[src/rtl/fetch_prefetch_if.sv]
// Decoder/PMEM-facing signal bundle of the prefetching fetch stage.
// master = decoder + program memory side, slave = fetch_prefetch.
interface fetch_prefetch_if #(
  parameter int PC_WIDTH   = 12,
  parameter int PMEM_WIDTH = 16,
  parameter int FIFO_DEPTH = 4,
  parameter int LVL_WIDTH  = $clog2(FIFO_DEPTH + 1)
);
  logic [PC_WIDTH-1:0]   in_branch_pc;
  logic                  in_set_pc;
  logic                  in_flush;
  logic                  in_stall;
  logic [PMEM_WIDTH-1:0] in_instr;
  logic [PC_WIDTH-1:0]   out_pmem_addr;
  logic [PMEM_WIDTH-1:0] out_instr;
  logic [PC_WIDTH-1:0]   out_pc;
  logic                  out_valid;
  logic [LVL_WIDTH-1:0]  out_fill_level;

  modport master (
    output in_branch_pc, in_set_pc, in_flush, in_stall, in_instr,
    input  out_pmem_addr, out_instr, out_pc, out_valid, out_fill_level
  );

  modport slave (
    input  in_branch_pc, in_set_pc, in_flush, in_stall, in_instr,
    output out_pmem_addr, out_instr, out_pc, out_valid, out_fill_level
  );
endinterface

[src/rtl/fetch_prefetch.sv]
// Prefetching fetch stage: FIFO_DEPTH-entry instr/PC queue plus one in-flight PMEM read.
// Define FETCH_BYPASS_EN to present an arriving word combinationally when the queue is empty.
module fetch_prefetch #(
  parameter int PC_WIDTH     = 12,
  parameter int PMEM_WIDTH   = 16,
  parameter int PC_INCREMENT = 2,
  parameter int FIFO_DEPTH   = 4,
  parameter int RESET_PC     = 0,
  parameter int LVL_WIDTH    = $clog2(FIFO_DEPTH + 1)
) (
  input logic             clock,
  input logic             reset,
  fetch_prefetch_if.slave bus
);
  localparam int PTR_W = $clog2(FIFO_DEPTH);
  localparam logic [PC_WIDTH-1:0]  PC_INC    = PC_WIDTH'(PC_INCREMENT);
  localparam logic [PC_WIDTH-1:0]  PC_RST    = PC_WIDTH'(RESET_PC);
  localparam logic [PTR_W-1:0]     PTR_ONE   = PTR_W'(1);
  localparam logic [LVL_WIDTH-1:0] LVL_ONE   = LVL_WIDTH'(1);
  localparam logic [LVL_WIDTH:0]   DEPTH_EXT = (LVL_WIDTH + 1)'(FIFO_DEPTH);

  logic [PC_WIDTH-1:0]   fetch_pc_q, fetch_pc_d;
  logic                  infl_valid_q, infl_valid_d;
  logic [PC_WIDTH-1:0]   infl_pc_q, infl_pc_d;
  logic [PTR_W-1:0]      rd_ptr_q, rd_ptr_d, wr_ptr_q, wr_ptr_d;
  logic [LVL_WIDTH-1:0]  count_q, count_d;
  logic [PMEM_WIDTH-1:0] instr_mem [FIFO_DEPTH];
  logic [PC_WIDTH-1:0]   pc_mem    [FIFO_DEPTH];

  logic                  queue_valid, bypass_valid, head_valid;
  logic [PMEM_WIDTH-1:0] head_instr;
  logic [PC_WIDTH-1:0]   head_pc;
  logic                  pop, queue_pop, push, mem_we, has_room, issue;
  logic [LVL_WIDTH:0]    occupancy;

  assign queue_valid = (count_q != '0);

`ifdef FETCH_BYPASS_EN
  assign bypass_valid = !queue_valid && infl_valid_q;
`else
  assign bypass_valid = 1'b0;
`endif

  assign head_valid = queue_valid || bypass_valid;
  assign head_instr = queue_valid  ? instr_mem[rd_ptr_q] :
                      bypass_valid ? bus.in_instr        : '0;
  assign head_pc    = queue_valid  ? pc_mem[rd_ptr_q]    :
                      bypass_valid ? infl_pc_q           : '0;

  assign pop       = head_valid && !bus.in_stall;
  assign queue_pop = pop && queue_valid;
  // A bypassed word that the decoder takes this cycle never enters the queue.
  assign push      = infl_valid_q && !(bypass_valid && pop);
  assign mem_we    = push && !bus.in_set_pc && !bus.in_flush;

  // Counting the in-flight word as occupied guarantees its slot exists when it lands.
  assign occupancy = {1'b0, count_q} + {{LVL_WIDTH{1'b0}}, infl_valid_q};
  assign has_room  = (occupancy < DEPTH_EXT);
  assign issue     = !bus.in_flush && (has_room || pop);

  assign bus.out_pmem_addr  = bus.in_set_pc ? bus.in_branch_pc : fetch_pc_q;
  assign bus.out_valid      = head_valid;
  assign bus.out_instr      = head_instr;
  assign bus.out_pc         = head_pc;
  assign bus.out_fill_level = count_q;

  always_comb begin
    // NOTE: every next-state variable gets a default first so no path can infer a latch.
    fetch_pc_d   = fetch_pc_q;
    infl_valid_d = infl_valid_q;
    infl_pc_d    = infl_pc_q;
    rd_ptr_d     = rd_ptr_q;
    wr_ptr_d     = wr_ptr_q;
    count_d      = count_q;

    if (bus.in_set_pc) begin
      rd_ptr_d     = '0;
      wr_ptr_d     = '0;
      count_d      = '0;
      infl_valid_d = 1'b1;
      infl_pc_d    = bus.in_branch_pc;
      fetch_pc_d   = bus.in_branch_pc + PC_INC;
    end else if (bus.in_flush) begin
      // Refetch from the oldest PC being thrown away.
      rd_ptr_d     = '0;
      wr_ptr_d     = '0;
      count_d      = '0;
      infl_valid_d = 1'b0;
      if (head_valid)        fetch_pc_d = head_pc;
      else if (infl_valid_q) fetch_pc_d = infl_pc_q;
    end else begin
      if (queue_pop) rd_ptr_d = rd_ptr_q + PTR_ONE;
      if (push)      wr_ptr_d = wr_ptr_q + PTR_ONE;
      count_d = count_q + (push ? LVL_ONE : '0) - (queue_pop ? LVL_ONE : '0);
      infl_valid_d = issue;
      if (issue) begin
        infl_pc_d  = fetch_pc_q;
        fetch_pc_d = fetch_pc_q + PC_INC;
      end
    end
  end

  // NOTE: sequential state uses non-blocking assignments; reset is asynchronous, active-low.
  always_ff @(posedge clock or negedge reset) begin
    if (!reset) begin
      fetch_pc_q   <= PC_RST;
      infl_valid_q <= 1'b0;
      infl_pc_q    <= '0;
      rd_ptr_q     <= '0;
      wr_ptr_q     <= '0;
      count_q      <= '0;
    end else begin
      fetch_pc_q   <= fetch_pc_d;
      infl_valid_q <= infl_valid_d;
      infl_pc_q    <= infl_pc_d;
      rd_ptr_q     <= rd_ptr_d;
      wr_ptr_q     <= wr_ptr_d;
      count_q      <= count_d;
    end
  end

  // NOTE: queue storage is not reset; count_q gates every read, so stale contents are never seen.
  always_ff @(posedge clock) begin
    if (mem_we) begin
      instr_mem[wr_ptr_q] <= bus.in_instr;
      pc_mem[wr_ptr_q]    <= infl_pc_q;
    end
  end
endmodule

[src/flat_wrapper.sv]
// flat-port wrapper written by rule: the top's interface ports become plain ports
module fetch_prefetch_flat 
#(
  parameter int PC_WIDTH     = 12,
  parameter int PMEM_WIDTH   = 16,
  parameter int PC_INCREMENT = 2,
  parameter int FIFO_DEPTH   = 4,
  parameter int RESET_PC     = 0,
  parameter int LVL_WIDTH    = $clog2(FIFO_DEPTH + 1)
)
  (clock, reset, bus_in_branch_pc, bus_in_set_pc, bus_in_flush, bus_in_stall, bus_in_instr, bus_out_pmem_addr, bus_out_instr, bus_out_pc, bus_out_valid, bus_out_fill_level);
  fetch_prefetch_if #(.PC_WIDTH(PC_WIDTH), .PMEM_WIDTH(PMEM_WIDTH), .FIFO_DEPTH(FIFO_DEPTH), .LVL_WIDTH(LVL_WIDTH)) bus_i ();
  input logic clock;
  input logic reset;
  input wire logic [$bits(bus_i.in_branch_pc)-1:0] bus_in_branch_pc;
  input wire logic [$bits(bus_i.in_set_pc)-1:0] bus_in_set_pc;
  input wire logic [$bits(bus_i.in_flush)-1:0] bus_in_flush;
  input wire logic [$bits(bus_i.in_stall)-1:0] bus_in_stall;
  input wire logic [$bits(bus_i.in_instr)-1:0] bus_in_instr;
  output wire logic [$bits(bus_i.out_pmem_addr)-1:0] bus_out_pmem_addr;
  output wire logic [$bits(bus_i.out_instr)-1:0] bus_out_instr;
  output wire logic [$bits(bus_i.out_pc)-1:0] bus_out_pc;
  output wire logic [$bits(bus_i.out_valid)-1:0] bus_out_valid;
  output wire logic [$bits(bus_i.out_fill_level)-1:0] bus_out_fill_level;
  assign bus_i.in_branch_pc = bus_in_branch_pc;
  assign bus_i.in_set_pc = bus_in_set_pc;
  assign bus_i.in_flush = bus_in_flush;
  assign bus_i.in_stall = bus_in_stall;
  assign bus_i.in_instr = bus_in_instr;
  assign bus_out_pmem_addr = bus_i.out_pmem_addr;
  assign bus_out_instr = bus_i.out_instr;
  assign bus_out_pc = bus_i.out_pc;
  assign bus_out_valid = bus_i.out_valid;
  assign bus_out_fill_level = bus_i.out_fill_level;
  fetch_prefetch #(.PC_WIDTH(PC_WIDTH), .PMEM_WIDTH(PMEM_WIDTH), .PC_INCREMENT(PC_INCREMENT), .FIFO_DEPTH(FIFO_DEPTH), .RESET_PC(RESET_PC), .LVL_WIDTH(LVL_WIDTH)) u_core (.clock(clock), .reset(reset), .bus(bus_i));
endmodule
[config.mk]
export PLATFORM = ihp-sg13g2
export DESIGN_NAME = fetch_prefetch_flat
export DESIGN_NICKNAME = d
export VERILOG_FILES = /design/src/rtl/fetch_prefetch_if.sv /design/src/rtl/fetch_prefetch.sv /design/src/flat_wrapper.sv
export SDC_FILE = /design/constraint.sdc
export NUM_CORES = 1
export LEC_CHECK = 0
export BUFFER_PORTS_ARGS = -buffer_cell sg13g2_buf_4
export CAP_MARGIN = 20
export CORE_ASPECT_RATIO = 1.2
export CORE_MARGIN = 22
export CORE_UTILIZATION = 30
export DETAILED_ROUTE_END_ITERATION = 7
export PLACE_DENSITY_LB_ADDON = 0.05
export SLEW_MARGIN = 20
export SYNTH_ARGS = -nofsm -noshare
export SYNTH_HDL_FRONTEND = slang
export SYNTH_SLANG_ARGS = --single-unit
export TNS_END_PERCENT = 30
[constraint.sdc]
create_clock -name clock -period 1.4 [get_ports clock]
set_input_delay 0.07 -clock clock [delete_from_list [all_inputs] [get_ports clock]]
set_output_delay 0.07 -clock clock [all_outputs]
set_load 0.05 [all_outputs]
==> impl_metrics.yaml, run 1 <==
final_layout:
  synthToLayoutAreaGrowth_pct: 31.54
  final_common_cell: "dfrbpq_1"
  diodes: 0
  n_fill_cell: 2534
  fin_area_um2: 17010
  drive_above_1_share_pct: 19.37
  postLayoutCoreUtil_pct: 40.33
  layout_common_cells: "dfrbpq_1, mux2_1, tiehi, buf_4, buf_8"
  nets: 871
  seq_area_um2: 7062
  multi_input_area_um2: 5262
cts:
  numCtsBuffers: 49
  clk_path_buf_depth: 3
  cts.clk_slew.worst_paths_ns: 0.03
  cts_num_sinks: 144
  insertion_delay_ns: 0.37
  cts_tree: "done"
  cts_root_buf: "buf_8"
  cts.htree.levels: 5
global_routing:
  grt_antenna_before_repair: 0
  grt_pass1_vias: 5606
  grt_max_degree: 17
  grt_pass1_wl_mm: 42.31
  grt_usage_pct: 6.006
  overflow: 0
placed_design:
  post_dp_cell_area_um2: 14900
  port_buffers: 76
  dp_hpwl_mm: 21.12
  gp_congestion: 0.5311
die:
  tap-cell-count: 0
  start_util_pct: 30.66
  io_pins: 77
  dieArea_um2: 63390
  rows: 59
  core-area_um2: 42180
  die_w_um: 233.5
  die_h_um: 271.4
worst_setup_path:
  path_buf_inv: 2
  crit_fanout: 8
  worstPathArrival_ns: 1.53
  slowest_stage: "dfrbpq_2"
  crit_type: "reg2reg"
  critical_path.endpoint_type: "flop"
  path_cells: "nor3_2, buf_1, buf_2, a21oi_1, mux2_1, a221oi_1"
  worst_ep_required_time_ns: 1.61
  crit_path_start_kind: "flop"
  slowest_delay_ns: 0.22
  cp_top_family: "buffers and inverters"
timing:
  slew_headroom_pct: 87.91
  holdWs_ns: 0.03618
  worst_slew_pin_slew_ns: 0.3032
  fanout_violations: 1
  fin_crit_sh_pct: 94.04
  timing.final.hold_violations: 0
  layout_min_cycle_time_ns: 1.317
  max_freq_ghz: 0.7596
  slew_viol_final: 0
  setup_violations: 0
  tns_ns: 0
  clock_skew_ns: 0.004855
  rsz0062_at_grt: "no"
drt:
  ant_nets: 0
  finalWirelength_mm: 27.76
  first_iter_violations: 187
  drtPass1Iterations: 4
  routed_via_density: 5.912
  wire_per_inst_um: 32.58
  drc: 0
  num_vias: 5037
run_status:
  violations: "max-fanout violations"
  status: "complete, but fails checks"
synth:
  synth_area_leaders: "dfrbpq_1, mux2_1, mux4_1"
  syn_area_um2: 12930
  netlist.area_leader.share_pct: 54.55
  yosysWarnings: 1
  seq_area_frac_synth_pct: 54.55
  synth-seq-cells: 144
  yosysTopAreaCell: "dfrbpq_1"
  synthCells: 553
  ys_types: 30
  avgSynthCellArea_um2: 23.39
pwr:
  powerDensity_nw_per_um2: 783.0
  leakage_nw: 1703
  vdd_ir_drop_max_v: 0.007720
  total_power_mw: 13.32
hold_path:
  hp-class: "in2reg"
run:
  drv_cap: 0
-- kinds of logic (layout without fill, tap and decap cells) --
family                 after synthesis  after routing  synth area share (%)
AO/OA/AOI/OAI                       69             69                 5.357
XOR/XNOR                            14             14                 1.571
buffers and inverters               60            248                 4.742
flip-flops                         144            144                 54.55
multiplexers                       158            158                 26.49
other                                1            112               0.05612
AND/OR/NAND/NOR                    107            107                 7.239
-- flip-flops by register name (all words and copies together) (netlist names) --
| signal | count |
|---|---|
| u_core.infl_pc_q | 12 |
| u_core.rd_ptr_q | 2 |
| u_core.wr_ptr_q | 2 |
| u_core.bus.out_fill_level | 3 |
| u_core.infl_valid_q | 1 |
| u_core.instr_mem | 64 |
| u_core.pc_mem | 48 |
| u_core.fetch_pc_q | 12 |
-- final timing paths --
kind,slack [ns],to,depth (start not counted),from
max,0.08,u_core.fetch_pc_q[9],6,u_core.bus.out_fill_level[0]
min,0.04,u_core.fetch_pc_q[6],4,bus_in_branch_pc[5]
max reg2reg,0.08,u_core.fetch_pc_q[9],6,u_core.bus.out_fill_level[0]
min reg2reg,0.28,u_core.pc_mem[3][11],2,u_core.pc_mem[3][11]
max in group asynchronous,0.78,u_core.fetch_pc_q[0],3,reset
min in group asynchronous,0.30,u_core.fetch_pc_q[3],2,reset
-- worst min-delay path, delay by kind of cell --
family | cells | cell delay [ns]
AOI/OAI and AO/OA | 2 | 0.18
buffers and inverters | 1 | 0.08
and+or+nand+nor | 1 | 0.04
-- metal layers --
layer   vias to the layer above  part of all wire, %  track usage (%)  routed length, um
Metal5                        -                    0                0                  0
Metal3                       85                   46            9.928              12850
Metal2                     2336                   51            14.18              14250
Metal4                        0                  2.4           0.3970                653
Metal1                     2616                    -                -                  -
-- per-stage QoR --
stage / instances / setup WS [ns]
after floorplan: 664 / 0.03657
after detailed placement: 761 / 0.02081
final: 852 / 0.08345
after global routing: 852 / 0.0005775
after CTS: 850 / 0.008632
after global placement: 761 / 0.04342
-- cell usage after synthesis --
library cell / n
nor3_2: 1
inv_2: 2
nor3_1: 8
nand3_1: 4
mux4_1: 28
nand4_1: 7
and2_1: 28
and4_1: 2
buf_2: 14
o21ai_1: 26
nand2b_1: 6
dfrbpq_1: 144
nand2_1: 25
nor2_2: 2
buf_4: 16
a21o_1: 6
a21oi_1: 24
inv_1: 16
buf_1: 8
mux2_1: 130
xor2_1: 6
and3_1: 1
or2_1: 2
tiehi: 1
xnor2_1: 8
nor2_1: 18
a221oi_1: 6
a22oi_1: 7
buf_8: 4
nor4_1: 3
-- power breakdown --
| part | internal (mW) | switching, mW |
|---|---|---|
| registers | 6.54 | 0.319 |
| clock network | 3.42 | 1.50 |
| logic | 0.841 | 0.700 |
-- final cells by class --
| cell class | instances | share of cell area, % |
|---|---|---|
| clock inverter | 16 | 0.5119 |
| inverter | 18 | 0.6186 |
| clock buffer | 49 | 8.842 |
| timing repair buffer | 165 | 12.81 |
| tie | 112 | 4.778 |
| multi-input combinational | 348 | 30.93 |
| sequential | 144 | 41.51 |
-- what timing repair did --
item | in CTS | in global routing
gates resized for setup | 17 | 9
setup buffers | 1 | 2
setup endpoints to repair | 29 | 43
endpoints found under the hold margin | 72 | 0
hold buffers | 23 | 0
pin swaps | 0 | 2
Power figures use the tool's default switching activity.
==> inputs of run 2 (changes only) <==
==> constraint.sdc (replaced) <==
create_clock -name clock -period 1.6 [get_ports clock]
set_input_delay 0.08 -clock clock [delete_from_list [all_inputs] [get_ports clock]]
set_output_delay 0.08 -clock clock [all_outputs]
set_load 0.05 [all_outputs]
==> run 2 against run 1 <==
Effect of this change:
- the flow still finishes with violations (max-fanout violations)
- non-clock buffer count is 7 lower
- first-iteration DRC count is 4.8% higher
- critical endpoint is now u_core.fetch_pc_q[4]
- combinational power is 14% lower
- fmax is 8.3% lower
- cell area is 1.1% lower
- worst setup slack better by 0.080 ns
- flip-flop and latch count stayed put
==> impl_metrics.yaml, run 2 (same netlist as run 1, synthesis figures left out) <==
worst_setup_path:
  path_cells: "nor3_2, buf_1, buf_1, nor2_1, o21ai_1, a22oi_1, a21oi_1"
  crit_path_start: "u_core.bus.out_fill_level[0]"
  crit_path_start_kind: "flop"
  critical_path.endpoint_type: "flop"
  crit_type: "reg2reg"
  crit_fanout: 8
  slowest_delay_ns: 0.23
  r2r_start: "u_core.bus.out_fill_level[0]"
  worstPathArrival_ns: 1.68
  worst_ep_required_time_ns: 1.84
  slowest_stage: "dfrbpq_1"
  crit_top_cell: "buf_1"
global_routing:
  overflow: 0
  grt_pass1_vias: 5654
  grt_max_degree: 17
  grt_usage_pct: 6.054
  grt_pass1_wl_mm: 42.91
  grt_antenna_before_repair: 0
placed_design:
  gp_congestion: 0.5341
  port_buffers: 76
  dp_hpwl_mm: 20.95
final_layout:
  top_regs: "u_core.instr_mem: 64 flops, u_core.pc_mem: 48 flops"
  synthToLayoutAreaGrowth_pct: 30.09
  seq_area_um2: 7062
  n_fill_cell: 2580
  multi_input_area_um2: 5258
  drive_above_1_share_pct: 18.22
  postLayoutCoreUtil_pct: 39.89
  diodes: 0
  regMostFlops: "u_core.instr_mem"
  nets: 864
  final_common_cell: "dfrbpq_1"
  largest_register_ffs: 64
  layout_common_cells: "dfrbpq_1, mux2_1, tiehi, buf_4, buf_1"
die:
  tap-cell-count: 0
  core-area_um2: 42180
  dieArea_um2: 63390
  io_pins: 77
  die_w_um: 233.5
  start_util_pct: 30.66
  rows: 59
  die_h_um: 271.4
pwr:
  swShare_pct: 19.07
  intPower_mw: 9.435
  p_comb_share_pct: 11.4
  power_frac_clock_pct: 37.2
  powerDensity_nw_per_um2: 693.0
  vdd_ir_drop_max_v: 0.01376
  leakage_nw: 1700
  seqPwrFrac_pct: 51.4
  p_sw_mw: 2.223
timing:
  clock_skew_ns: 0.006131
  layout_min_cycle_time_ns: 1.436
  fin_crit_sh_pct: 89.76
  worst_slew_pin_slew_ns: 0.4008
  setup_violations: 0
  slew_viol_final: 0
  slew_headroom_pct: 84.01
  tns_ns: 0
  max_freq_ghz: 0.6963
  rsz0062_at_grt: "no"
  timing.final.hold_violations: 0
  fanout_violations: 1
drt:
  drc: 0
  drtPass1Iterations: 4
  first_iter_violations: 196
  finalWirelength_mm: 27.73
  routed_via_density: 5.904
  wire_per_inst_um: 32.82
  ant_nets: 0
  num_vias: 4989
run:
  drv_cap: 0
cts:
  clk_path_buf_depth: 3
  cts_root_buf: "buf_8"
  cts_num_sinks: 144
  insertion_delay_ns: 0.37
  cts.htree.levels: 5
  cts.clk_slew.worst_paths_ns: 0.03
  numCtsBuffers: 49
  cts_tree: "done"
hold_path:
  holdCritStartpoint: "bus_in_branch_pc[5]"
  hp-class: "in2reg"
run_status:
  status: "complete, but fails checks"
  violations: "max-fanout violations"
-- run 2: routing by layer --
| metal | up-vias | track usage [%] | wire length, um |
|---|---|---|---|
| Metal1 | 2595 | - | - |
| Metal2 | 2337 | 15.12 | 14960 |
| Metal3 | 57 | 9.681 | 12370 |
| Metal4 | 0 | 0 | 398 |
| Metal5 | - | 0 | 0 |
-- run 2: repair_timing --
| action | CTS | global route |
|---|---|---|
| pin swaps | 1 | 1 |
| gates resized for setup | 6 | 6 |
| setup buffers | 1 | 2 |
| endpoints found under the setup margin | 21 | 17 |
| hold buffers | 22 | 0 |
| endpoints found under the hold margin | 72 | 0 |
-- run 2: power by group through the flow --
stage / clock network (mW) / logic (mW) / registers, mW
floorplan: 0 / 0.944 / 5.92
CTS: 4.39 / 1.34 / 6.01
global placement: 0 / 1.29 / 6.04
finish: 4.34 / 1.33 / 6.00
detailed placement: 0 / 1.29 / 6.04
global route: 4.56 / 1.45 / 6.05
-- run 2: final timing paths --
check	cells after the start	end	slack [ns]
max reg2reg	7	u_core.fetch_pc_q[4]	0.16
max in group asynchronous	3	u_core.infl_pc_q[11]	0.96
min in group asynchronous	2	u_core.fetch_pc_q[10]	0.30
min	4	u_core.fetch_pc_q[6]	0.02
min reg2reg	2	u_core.pc_mem[3][11]	0.29
max	7	u_core.fetch_pc_q[4]	0.16
-- run 2: cell type report --
class | count | area share, %
Clock buffer | 49 | 8.940
Clock inverter | 16 | 0.5176
Inverter | 18 | 0.6255
Multi-Input combinational cell | 348 | 31.25
Sequential cell | 144 | 41.97
Tie cell | 112 | 4.831
Timing Repair Buffer | 158 | 11.86
-- run 2: per-stage QoR --
step           instances  hold WS, ns  total power, mW  setup slack (ns)  instance area [um2]
2_1_floorplan        664       0.1770            6.864            0.2366                13740
3_3_place_gp         755       0.2738            7.328            0.1935                14820
3_5_place_dp         755       0.2804            7.337            0.1646                14820
4_1_cts              843     0.004037            11.74          0.002797                16790
5_1_grt              845      0.01196            12.07           0.04449                16820
6_report             845      0.02399            11.66            0.1638                16820
-- run 2: worst max-delay path, delay by kind of cell, from the launching register on --
kind,cells,cell delay (ns)
buffers and inverters,2,0.40
and+or+nand+nor,2,0.28
DFF,1,0.23
AOI/OAI and AO/OA,3,0.39
==> inputs of run 3 (changes only) <==
--- a/config.mk
+++ b/config.mk
@@ -12,6 +12,7 @@
 export CORE_UTILIZATION = 30
 export DETAILED_ROUTE_END_ITERATION = 7
 export PLACE_DENSITY_LB_ADDON = 0.05
+export RECOVER_POWER = 25
 export SLEW_MARGIN = 20
 export SYNTH_ARGS = -nofsm -noshare
 export SYNTH_HDL_FRONTEND = slang
==> run 3 against run 2 <==
Effect of this change:
- the flow still finishes with violations (max-fanout violations)
- clock power hardly changed
- core utilization is 0.11 points lower
- largest cell class unchanged
- flip-flop and latch count stayed put
- fmax hardly changed
- cell count stayed put
- die area stayed put
- largest power group unchanged
==> impl_metrics.yaml, run 3 (same netlist as run 1, synthesis figures left out) <==
run_status:
  status: "complete, but fails checks"
  violations: "max-fanout violations"
timing:
  holdWs_ns: 0.02448
  tns_ns: 0
  clock_skew_ns: 0.005467
  slew_headroom_pct: 84.43
  fin_crit_sh_pct: 89.75
  max_freq_ghz: 0.6964
  layout_min_cycle_time_ns: 1.436
  setup_violations: 0
  rsz0062_at_grt: "no"
  worst_slew_pin_slew_ns: 0.3903
  slew_viol_final: 0
  timing.final.hold_violations: 0
  fanout_violations: 1
final_layout:
  top_regs: "u_core.instr_mem: 64 flops, u_core.pc_mem: 48 flops"
  synthToLayoutAreaGrowth_pct: 29.74
  drive_above_1_share_pct: 17.40
  n_fill_cell: 2587
  regMostFlops: "u_core.instr_mem"
  largest_register_ffs: 64
  final_common_cell: "dfrbpq_1"
  layout_common_cells: "dfrbpq_1, mux2_1, tiehi, buf_4, buf_1"
  nets: 864
  diodes: 0
  postLayoutCoreUtil_pct: 39.78
drt:
  num_vias: 4994
  metal4_length_um: 402
  ant_nets: 0
  first_iter_violations: 214
  wire_per_inst_um: 32.77
  finalWirelength_mm: 27.69
  wl_metal2_mm: 14.99
  drtPass1Iterations: 4
  drc: 0
  routed_via_density: 5.910
  wl_metal3_mm: 12.30
worst_setup_path:
  crit_path_start_kind: "input port"
  cp_top_family: "buffers and inverters"
  path_buf_inv: 5
  slowest_delay_ns: 0.34
  regToRegSetupSlack_ns: 0.17
  crit_type: "in2out"
  worst_ep_required_time_ns: 1.52
  crit_fanout: 7
  critical_path.endpoint_type: "primary output"
  crit_top_cell: "buf_1"
  worstPathArrival_ns: 1.36
  path_cells: "dlygate4sd3_1, buf_1, buf_1, buf_1, nand2_1, o21ai_1, buf_4"
  slowest_stage: "dlygate4sd3_1"
pwr:
  leakage_nw: 1701
  powerDensity_nw_per_um2: 694.2
  vdd_ir_drop_max_v: 0.01375
global_routing:
  grt_pass1_wl_mm: 42.91
  grt_pass1_vias: 5654
  overflow: 0
  grt_max_degree: 17
  grt_usage_pct: 6.054
  grt_antenna_before_repair: 0
placed_design:
  port_buffers: 76
  dp_hpwl_mm: 20.95
  gp_congestion: 0.5341
die:
  start_util_pct: 30.66
  die_h_um: 271.4
  core-area_um2: 42180
  rows: 59
  die_w_um: 233.5
  io_pins: 77
  tap-cell-count: 0
  dieArea_um2: 63390
cts:
  cts.htree.levels: 5
  numCtsBuffers: 49
  cts_root_buf: "buf_8"
  insertion_delay_ns: 0.37
  cts.clk_slew.worst_paths_ns: 0.03
  cts_num_sinks: 144
  clk_path_buf_depth: 3
  cts_tree: "done"
hold_path:
  hp-class: "in2reg"
run:
  drv_cap: 0
## run 3: cell count changes in the layout (fill, tap and decap cells not counted)
cell	before	now
buf_2	12	11
buf_1	40	47
buf_4	82	76
## run 3: stage by stage
step                setup WS [ns]  power, mW  cells  area (um2)
floorplan                  0.2366      6.864    664       13740
finish                     0.1640      11.65    845       16780
CTS                      0.002797      11.74    843       16790
global placement           0.1935      7.328    755       14820
global route              0.04259      12.06    845       16780
detailed placement         0.1646      7.337    755       14820
## run 3: tightest hold or removal path, delay by kind of cell
kind            cells  cell delay, ns
buf+inv             1            0.07
compound gates      2            0.16
simple gates        1            0.04
## run 3: repair_timing
action,in CTS,in global routing
hold endpoints to repair,72,0
resized for setup,6,6
hold buffers,22,0
setup endpoints to repair,21,17
pin swaps,1,1
setup buffers,1,2
## run 3: final timing paths
check / to / cells after the start / start
max in group asynchronous: u_core.infl_pc_q[11] / 3 / reset
hold reg to reg: u_core.pc_mem[3][11] / 2 / u_core.pc_mem[3][11]
setup reg to reg: u_core.fetch_pc_q[4] / 7 / u_core.bus.out_fill_level[0]
setup / recovery: bus_out_pmem_addr[5] / 7 / bus_in_set_pc
hold / removal: u_core.fetch_pc_q[6] / 4 / bus_in_branch_pc[5]
min in group asynchronous: u_core.fetch_pc_q[10] / 2 / reset
## run 3: cell type report
| cell class | count | area [um2] | area share (%) |
|---|---|---|---|
| Sequential cell | 144 | 7062 | 42.08 |
| Tie cell | 112 | 812.9 | 4.844 |
| Inverter | 18 | 105.2 | 0.6272 |
| Multi-Input combinational cell | 348 | 5258 | 31.34 |
| Timing Repair Buffer | 158 | 1950 | 11.62 |
| Clock buffer | 49 | 1504 | 8.964 |
| Clock inverter | 16 | 87.09 | 0.5190 |
## run 3: power by group
part,switching [mW],internal (mW)
combinational,0.606,0.718
sequential,0.274,5.72
clock,1.34,2.99
## run 3: routing by layer
| layer | global-route usage [%] | part of all wire, % | up-vias |
|---|---|---|---|
| Metal1 | - | - | 2592 |
| Metal2 | 15.12 | 54 | 2337 |
| Metal3 | 9.681 | 44 | 65 |
| Metal4 | 0 | 1.5 | 0 |
| Metal5 | 0 | 0 | - |
